==> src/rtl/adder_pipe_stage_if.sv <==
// rtl/adder_pipe_stage_if.sv - operand/result handshake bundle for the adder pipe stage
interface adder_pipe_stage_if #(
    parameter int N = 32
);
    logic         in_valid;
    logic         in_ready;
    logic [N-1:0] in_a;
    logic [N-1:0] in_b;
    logic         in_cin;
    logic         in_acc;
    logic         out_valid;
    logic         out_ready;
    logic [N-1:0] out_sum;
    logic         out_cout;
    logic         out_ovf;
    logic         out_zero;

    modport master (
        output in_valid, in_a, in_b, in_cin, in_acc, out_ready,
        input  in_ready, out_valid, out_sum, out_cout, out_ovf, out_zero
    );

    modport slave (
        input  in_valid, in_a, in_b, in_cin, in_acc, out_ready,
        output in_ready, out_valid, out_sum, out_cout, out_ovf, out_zero
    );
endinterface

==> src/rtl/adder_pipe_stage.sv <==
// rtl/adder_pipe_stage.sv - two-stage add/accumulate pipeline with valid/ready flow control
module adder_pipe_stage #(
    parameter int N = 32
) (
    input logic              clk,
    input logic              rst,
    adder_pipe_stage_if.slave bus
);

    // S1: registered operand set
    logic         s1_valid;
    logic [N-1:0] s1_a;
    logic [N-1:0] s1_b;
    logic         s1_cin;
    logic         s1_acc;

    // S2: registered result; s2_sum doubles as the accumulator
    logic         s2_valid;
    logic [N-1:0] s2_sum;
    logic         s2_cout;
    logic         s2_ovf;
    logic         s2_zero;

    logic         advance;
    logic         accept;
    logic [N-1:0] op_a;
    logic [N:0]   full_sum;

    // Flow control and the adder itself; the accumulator read is the result
    // currently in S2, which is always the previous set in program order.
    always_comb begin
        advance  = s1_valid && (!s2_valid || bus.out_ready);
        accept   = bus.in_valid && (!s1_valid || advance);
        op_a     = s1_acc ? s2_sum : s1_a;
        full_sum = {1'b0, op_a} + {1'b0, s1_b} + {{N{1'b0}}, s1_cin};
    end

    assign bus.in_ready  = !s1_valid || advance;
    assign bus.out_valid = s2_valid;
    assign bus.out_sum   = s2_sum;
    assign bus.out_cout  = s2_cout;
    assign bus.out_ovf   = s2_ovf;
    assign bus.out_zero  = s2_zero;

    // S1 captures a new operand set on handshake, empties when it advances alone
    always_ff @(posedge clk or posedge rst) begin
        if (rst) begin
            s1_valid <= 1'b0;
            s1_a     <= '0;
            s1_b     <= '0;
            s1_cin   <= 1'b0;
            s1_acc   <= 1'b0;
        end else if (accept) begin
            s1_valid <= 1'b1;
            s1_a     <= bus.in_a;
            s1_b     <= bus.in_b;
            s1_cin   <= bus.in_cin;
            s1_acc   <= bus.in_acc;
        end else if (advance) begin
            s1_valid <= 1'b0;
        end
    end

    // S2 loads the sum and flags on advance, holds under backpressure, and keeps
    // the last sum after consumption so it can serve as the accumulator
    always_ff @(posedge clk or posedge rst) begin
        if (rst) begin
            s2_valid <= 1'b0;
            s2_sum   <= '0;
            s2_cout  <= 1'b0;
            s2_ovf   <= 1'b0;
            s2_zero  <= 1'b1;
        end else if (advance) begin
            s2_valid <= 1'b1;
            s2_sum   <= full_sum[N-1:0];
            s2_cout  <= full_sum[N];
            s2_ovf   <= (op_a[N-1] == s1_b[N-1]) && (full_sum[N-1] != op_a[N-1]);
            s2_zero  <= (full_sum[N-1:0] == '0);
        end else if (bus.out_ready) begin
            s2_valid <= 1'b0;
        end
    end

endmodule

==> src/flat_wrapper.sv <==
// flat-port wrapper written by rule: the top's interface ports become plain ports
module adder_pipe_stage_flat 
#(
    parameter int N = 32
)
  (clk, rst, bus_in_valid, bus_in_a, bus_in_b, bus_in_cin, bus_in_acc, bus_out_ready, bus_in_ready, bus_out_valid, bus_out_sum, bus_out_cout, bus_out_ovf, bus_out_zero);
  adder_pipe_stage_if #(.N(N)) bus_i ();
  input logic clk;
  input logic rst;
  input wire logic [$bits(bus_i.in_valid)-1:0] bus_in_valid;
  input wire logic [$bits(bus_i.in_a)-1:0] bus_in_a;
  input wire logic [$bits(bus_i.in_b)-1:0] bus_in_b;
  input wire logic [$bits(bus_i.in_cin)-1:0] bus_in_cin;
  input wire logic [$bits(bus_i.in_acc)-1:0] bus_in_acc;
  input wire logic [$bits(bus_i.out_ready)-1:0] bus_out_ready;
  output wire logic [$bits(bus_i.in_ready)-1:0] bus_in_ready;
  output wire logic [$bits(bus_i.out_valid)-1:0] bus_out_valid;
  output wire logic [$bits(bus_i.out_sum)-1:0] bus_out_sum;
  output wire logic [$bits(bus_i.out_cout)-1:0] bus_out_cout;
  output wire logic [$bits(bus_i.out_ovf)-1:0] bus_out_ovf;
  output wire logic [$bits(bus_i.out_zero)-1:0] bus_out_zero;
  assign bus_i.in_valid = bus_in_valid;
  assign bus_i.in_a = bus_in_a;
  assign bus_i.in_b = bus_in_b;
  assign bus_i.in_cin = bus_in_cin;
  assign bus_i.in_acc = bus_in_acc;
  assign bus_i.out_ready = bus_out_ready;
  assign bus_in_ready = bus_i.in_ready;
  assign bus_out_valid = bus_i.out_valid;
  assign bus_out_sum = bus_i.out_sum;
  assign bus_out_cout = bus_i.out_cout;
  assign bus_out_ovf = bus_i.out_ovf;
  assign bus_out_zero = bus_i.out_zero;
  adder_pipe_stage #(.N(N)) u_core (.clk(clk), .rst(rst), .bus(bus_i));
endmodule
==> config.mk <==
export PLATFORM = asap7
export DESIGN_NAME = adder_pipe_stage_flat
export DESIGN_NICKNAME = d
export VERILOG_FILES = /design/src/rtl/adder_pipe_stage_if.sv /design/src/rtl/adder_pipe_stage.sv /design/src/flat_wrapper.sv
export SDC_FILE = /design/constraint.sdc
export NUM_CORES = 1
export LEC_CHECK = 0
export BUFFER_PORTS_ARGS = -buffer_cell BUFx2_ASAP7_75t_R
export CELL_PAD_IN_SITES_DETAIL_PLACEMENT = 1
export CELL_PAD_IN_SITES_GLOBAL_PLACEMENT = 1
export CORE_MARGIN = 1.5
export CORE_UTILIZATION = 25
export CORNER = WC
export CTS_BUF_LIST = BUFx4_ASAP7_75t_R BUFx8_ASAP7_75t_R
export DETAILED_ROUTE_END_ITERATION = 7
export GPL_TIMING_DRIVEN = 0
export PLACE_DENSITY_LB_ADDON = 0.1
export SETUP_SLACK_MARGIN = 30.0
export SLEW_MARGIN = 5
export SYNTH_ARGS = -nofsm -noshare
export SYNTH_HDL_FRONTEND = slang
export SYNTH_SLANG_ARGS = --single-unit
==> constraint.sdc <==
# times in ps, capacitances in fF
create_clock -name clk -period 1044 [get_ports clk]
set_input_delay 313.2 -clock clk [delete_from_list [all_inputs] [get_ports clk]]
set_output_delay 313.2 -clock clk [all_outputs]
set_load 0.5 [all_outputs]
==> run summary, run 1 <==
Post-CTS Hold Buffers - 0
Layout Skew - 9.54 ps
Chip height - 23.3 µm
Cells after Synth - 742
Initial DRC count - 123
XOR/XNOR Fraction of Synth Area - 0.0942
FFs w/ async S/R, synth - 1.00
Full die area - 545 µm²
Kind of critical path - reg2reg
Skew-Pair Late Insertion Delay - 107 ps
Setup TNS - 0 ps
Port bufs - 105
Gates resized, CTS repair - 0
Slew at the pin closest to its max-slew limit - 167 ps
M3 wire length - 1.51 mm
Syn_area_per_cell - 0.139 µm²
Netlist cell types - 37
VDD IR max - 0.000850 V
Critical Path End Type - register
Sink Count - 103
Leakage power - 1130 nW
Cell row count - 74
#FFs+latches synth - 103
Nets - 1035
Max frequency - 1080 MHz
Drt pass-1 iters - 3
Adder-cell share of the synthesized area - 0.0344
Detail Route Antenna Nets - 0
Avg Vias per Cell - 6.85
Routed length on M2 - 1.40 mm
DRC errors left - 0
Tot GR Track Use - 0.0702
Total CTS buffers - 9
GP Congestion - 0.558
Layout cell share with drive strength beyond 1 - 0.445
Synth Flop Type - DFFASRHQNx1
HP Class - reg2reg
Post-Syn Area - 103 µm²
Commonest non-fill, non-tap cell in the layout - BUFx2
Post-synthesis compound-gate area fraction - 0.252
Relative slew slack - 0.477
Clk pin slew, worst setup/hold paths - 47 ps
Worst EP required - 1126 ps
Post-CTS setup buffer count - 0
Max Cap Viol - 0
RSZ-0062 raised after global routing - no
Max FO, Critical Path - 10
Worst Setup Start Kind - register
Pwr dens - 4210 mW/mm²
Post-synth top area share - 0.377
Finish-stage setup viols - 0
Simple-Gate Fraction of Synth Area - 0.172
Vias in the first global route - 7165
Synth warn - 1
Leading area contributor after synthesis - DFFASRHQNx1
Status - finished clean
Fin. max-slew vios - 0
# diodes - 0
Crit path DAT - 1012 ps
Placed Cells - 1100
H-tree Lvls - 3
CTS tree - built
Total gr overflow - 0
Initial Util - 0.255
Post-detail-place hpwl - 2.46 mm
Post-route cell area - 123 µm²
Commonest cells after routing, fill and taps aside - 130 x BUFx2, 113 x OA21x2, 103 x DFFASRHQNx1, 103 x TIEHIx1, 81 x AO21x1
Core Region - 406 µm²
Vias - 7648
Final Critical Period - 930 ps
Max Root-Sink Buffers - 2
Final Hold Viols - 0
I/O pin cnt - 107
Final worst-path cycle share - 0.891
Final instance count without filler cells - 1116
First-pass GRT wire length - 4.53 mm
Main combinational cell family by area after synthesis - compound AO/OA/AOI/OAI gates
Total power - 0.000516 W
Clock root cell - BUFx4
Die X-Extent - 23.3 µm
Area growth syn-to-layout - 18.6%
DR WL M4 - 155 µm
Largest net degree at the start of global routing - 33
Sequential-to-total area share from yosys stat - 0.377
DR WL/cell - 2.83 µm
Placed Area - 121 µm²
Synth area leaders - DFFASRHQNx1 38%, OA21x2 11%, XNOR2x2 7.1%
Final wirelength - 3.16 mm
==> registers in the layout, summed over array words and instances (netlist names) <==
register and flops:
u_core.bus.out_cout 1, u_core.bus.out_ovf 1, u_core.bus.out_sum 32, u_core.bus.out_valid 1, u_core.bus.out_zero 1, u_core.s1_a 32, u_core.s1_acc 1, u_core.s1_b 32
u_core.s1_cin 1, u_core.s1_valid 1
==> metal layers <==
layer  track usage  share of wire
M7               0              0
M6               0              0
M5          0.0153          0.028
M4          0.0224          0.049
M3           0.140           0.48
M2           0.164           0.44
==> stage by stage <==
| stage | setup slack (ps) | hold WS, ps | util |
|---|---|---|---|
| 6_report | 114 | 84.5 | 0.302 |
| 4_1_cts | 106 | 85.5 | 0.302 |
| 5_1_grt | 84.1 | 87.7 | 0.302 |
| 2_1_floorplan | 103 | 80.9 | - |
| 3_5_place_dp | 118 | 85.9 | 0.298 |
| 3_3_place_gp | -187 | 86.0 | 0.296 |
==> critical path: stages (launching register included) <==
cell and delay (ps):
DFFASRHQNx1 112, BUFx12f 42, BUFx4f 44, BUFx4f 50
NAND2x1 27, OA21x2 38, FAx1 25, INVx1 34
FAx1 42, INVx1 26, MAJx2 42, MAJx2 45
AO211x2 57, AOI211x1 58, OA21x2 53, XOR2x2 53
AND3x1 38, AND4x1 50, AO32x1 40, BUFx3 25
==> layout make-up <==
cell class,instances,area [µm²]
Sequential cell,103,39.0
Fill cell,2263,283
Tie cell,103,4.51
Tap cell,148,4.32
Clock inverter,3,0.175
Multi-Input combinational cell,525,57.2
Clock buffer,13,1.62
Inverter,78,3.47
Buffer,35,3.75
Timing Repair Buffer,108,8.62
==> power breakdown <==
group	total, W	switching [W]	internal (W)	leakage (nW)
clock	0.0000543	0.0000314	0.0000228	30.2
sequential	0.000130	0.0000124	0.000117	268
combinational	0.000332	0.000161	0.000170	827
==> cell families after synthesis <==
logic type,count (synthesis)
compound gates,246
xor+xnor,60
fa+ha+maj,26
buf+inv,113
flops,103
other cells,1
simple gates,193
==> synthesized netlist by cell type (16+ instances only) <==
cell         instances
OA21x2             113
DFFASRHQNx1        103
AO21x1              81
NAND2x1             78
INVx1               77
XNOR2x2             46
AND2x2              40
BUFx2               25
MAJx2               24
NOR2x1              21
AND4x1              20
AND3x1              16
OA211x2             16
==> worst paths after layout <==
| check | from | endpoint | slack (ps) | cells past startpoint |
|---|---|---|---|---|
| max in group asynchronous | rst | u_core.bus.out_zero | 730 | 3 |
| min | u_core.bus.out_ovf | u_core.bus.out_ovf | 84 | 1 |
| min reg2reg | u_core.bus.out_ovf | u_core.bus.out_ovf | 84 | 1 |
| max | u_core.s1_acc | u_core.bus.out_zero | 114 | 19 |
| min in group asynchronous | rst | u_core.s1_a[14] | 213 | 2 |
| max reg2reg | u_core.s1_acc | u_core.bus.out_zero | 114 | 19 |
Note: power is estimated with default switching activity, not from simulation.
==> inputs of run 2 (changes only) <==
- RECOVER_POWER: unset -> 25
==> run summary, run 2 (synthesis gave the netlist of run 1 again) <==
Post-detail-place hpwl - 2.46 mm (unchanged)
Switching pwr - 0.000204 W (was 0.000205 W)
Switching Share - 0.397 (about the same)
Detail Route Antenna Nets - 0 (unchanged)
Worst hold slack - 84.5 ps (about the same)
DR WL M4 - 154 µm (was 155 µm)
Kind of critical path - reg2reg (unchanged)
Crit path largest cell delay - 111 ps (was 112 ps)
Drt pass-1 iters - 3 (unchanged)
Finish-stage setup viols - 0 (unchanged)
Final wirelength - 3.16 mm (about the same)
Commonest cells after routing, fill and taps aside - 133 x BUFx2, 113 x OA21x2, 103 x DFFASRHQNx1, 103 x TIEHIx1, 81 x AO21x1 (was 130 x BUFx2, 113 x OA21x2, 103 x DFFASRHQNx1, 103 x TIEHIx1, 81 x AO21x1)
Port bufs - 105 (unchanged)
Comb power frac - 0.643 (about the same)
Die X-Extent - 23.3 µm (unchanged)
Layout cell share with drive strength beyond 1 - 0.444 (was 0.445)
Leakage power - 1110 nW (was 1130 nW)
Critical Path End Type - register (unchanged)
Vias - 7590 (was 7648)
CP Capture Point - u_core.bus.out_zero (unchanged)
Setup TNS - 0 ps (unchanged)
Total power - 0.000515 W (was 0.000516 W)
Nets - 1035 (unchanged)
Worst slack, placed - 118 ps (unchanged)
CP Launch Point - u_core.s1_acc (unchanged)
Worst EP required - 1125 ps (was 1126 ps)
Slowest-stage cell, CP - DFFASRHQNx1 (unchanged)
Max Root-Sink Buffers - 2 (unchanged)
Instance count on the critical path - 19 (unchanged)
Total CTS buffers - 9 (unchanged)
Reg2reg end - u_core.bus.out_zero (unchanged)
Status - finished clean (unchanged)
R2r startpoint - u_core.s1_acc (unchanged)
Initial Util - 0.255 (unchanged)
CTS tree - built (unchanged)
Fin worst setup slack - 115 ps (was 114 ps)
Initial DRC count - 121 (was 123)
Clock power frac - 0.105 (about the same)
Max Cap Viol - 0 (unchanged)
Worst Setup Start Kind - register (unchanged)
GP Congestion - 0.558 (unchanged)
Area growth syn-to-layout - 17.8% (was 18.6%)
M3 wire length - 1.52 mm (was 1.51 mm)
HP Class - reg2reg (unchanged)
I/O pin cnt - 107 (unchanged)
Flop pwr share - 0.252 (about the same)
Total gr overflow - 0 (unchanged)
Top sig layer - M5 (unchanged)
Area of the multi-input gates - 57.2 µm² (unchanged)
Commonest non-fill, non-tap cell in the layout - BUFx2 (unchanged)
Fin. max-slew vios - 0 (unchanged)
Largest net degree at the start of global routing - 33 (unchanged)
R2r setup slk - 115 ps (was 114 ps)
Max frequency - 1080 MHz (about the same)
Fill count - 2269 (was 2263)
Gates resized, CTS repair - 0 (unchanged)
DR WL/cell - 2.83 µm (about the same)
First-pass GRT wire length - 4.53 mm (unchanged)
Worst R2R Path Depth - 19 (unchanged)
# diodes - 0 (unchanged)
Chip height - 23.3 µm (unchanged)
Post-CTS Hold Buffers - 0 (unchanged)
Core Region - 406 µm² (unchanged)
Post-route cell area - 122 µm² (was 123 µm²)
Clk pin slew, worst setup/hold paths - 48 ps (was 47 ps)
Worst path bufs/invs - 6 (unchanged)
Critical-path cell list - BUFx12f, BUFx4f, BUFx4f, NAND2x1, OA21x2, FAx1, INVx1, FAx1, INVx1, MAJx2, MAJx2, AO211x2, AOI211x1, OA21x2, XOR2x2, AND3x1, AND4x1, AO32x1, BUFx3 (unchanged)
Cell row count - 74 (unchanged)
Pwr dens - 4220 mW/mm² (was 4210 mW/mm²)
Post-CTS setup buffer count - 0 (unchanged)
Tot GR Track Use - 0.0702 (unchanged)
Vias in the first global route - 7165 (unchanged)
Final Hold Viols - 0 (unchanged)
RSZ-0062 raised after global routing - no (unchanged)
Final worst-path cycle share - 0.890 (was 0.891)
Internal Power - 0.000309 W (was 0.000310 W)
Full die area - 545 µm² (unchanged)
Delay-heaviest family, CP - compound AO/OA/AOI/OAI gates (unchanged)
Routed length on M2 - 1.40 mm (about the same)
Final Critical Period - 929 ps (was 930 ps)
H-tree Lvls - 3 (unchanged)
Worst Hold Launch - u_core.bus.out_ovf (unchanged)
Clock root cell - BUFx4 (unchanged)
Register area - 39.0 µm² (unchanged)
Skew-Pair Late Insertion Delay - 106 ps (was 107 ps)
Relative slew slack - 0.226 (was 0.477)
Avg Vias per Cell - 6.80 (was 6.85)
VDD IR max - 0.000849 V (was 0.000850 V)
Layout Skew - 9.50 ps (was 9.54 ps)
Max FO, Critical Path - 10 (unchanged)
Slew at the pin closest to its max-slew limit - 248 ps (was 167 ps)
Crit path DAT - 1010 ps (was 1012 ps)
Placed Area - 121 µm² (unchanged)
Sink Count - 103 (unchanged)
DRC errors left - 0 (unchanged)
run 2: per-stage QoR:
| stage | util | cells |
|---|---|---|
| 2_1_floorplan | - | 844 |
| 3_3_place_gp | 0.296 | 1097 |
| 3_5_place_dp | 0.298 | 1100 |
| 4_1_cts | 0.302 | 1116 |
| 5_1_grt | 0.300 | 1116 |
| 6_report | 0.300 | 1116 |
run 2: cell type report:
type                    instances  share of cell area
clock buffers                  13              0.0133
tie cells                     103              0.0370
well taps                     148              0.0354
inverters                      78              0.0281
flip-flops and latches        103               0.320
repair buffers                108              0.0646
multi-input cells             525               0.469
clock inverters                 3             0.00144
plain buffers                  35              0.0307
run 2: power groups by stage:
stage / Sequential, W / Combinational [W] / Clock, W
6_report: 0.000130 / 0.000331 / 0.0000542
5_1_grt: 0.000131 / 0.000350 / 0.0000588
4_1_cts: 0.000130 / 0.000337 / 0.0000561
3_5_place_dp: 0.000132 / 0.000336 / 0
3_3_place_gp: 0.000133 / 0.000335 / 0
2_1_floorplan: 0.000131 / 0.000271 / 0
run 2: how the worst min path moves through the flow:
stage                                     to  cells past startpoint
after floorplan           u_core.bus.out_ovf                      1
after global placement    u_core.bus.out_ovf                      1
after detailed placement  u_core.bus.out_ovf                      1
after CTS                 u_core.bus.out_ovf                      1
after global routing      u_core.bus.out_ovf                      1
final                     u_core.bus.out_ovf                      1
run 2: metal layers:
layer,GRT usage,vias up
M2,0.164,4445
M6,0,0
M4,0.0224,70
M5,0.0153,0
M7,0,-
M1,-,2831
M3,0.140,244
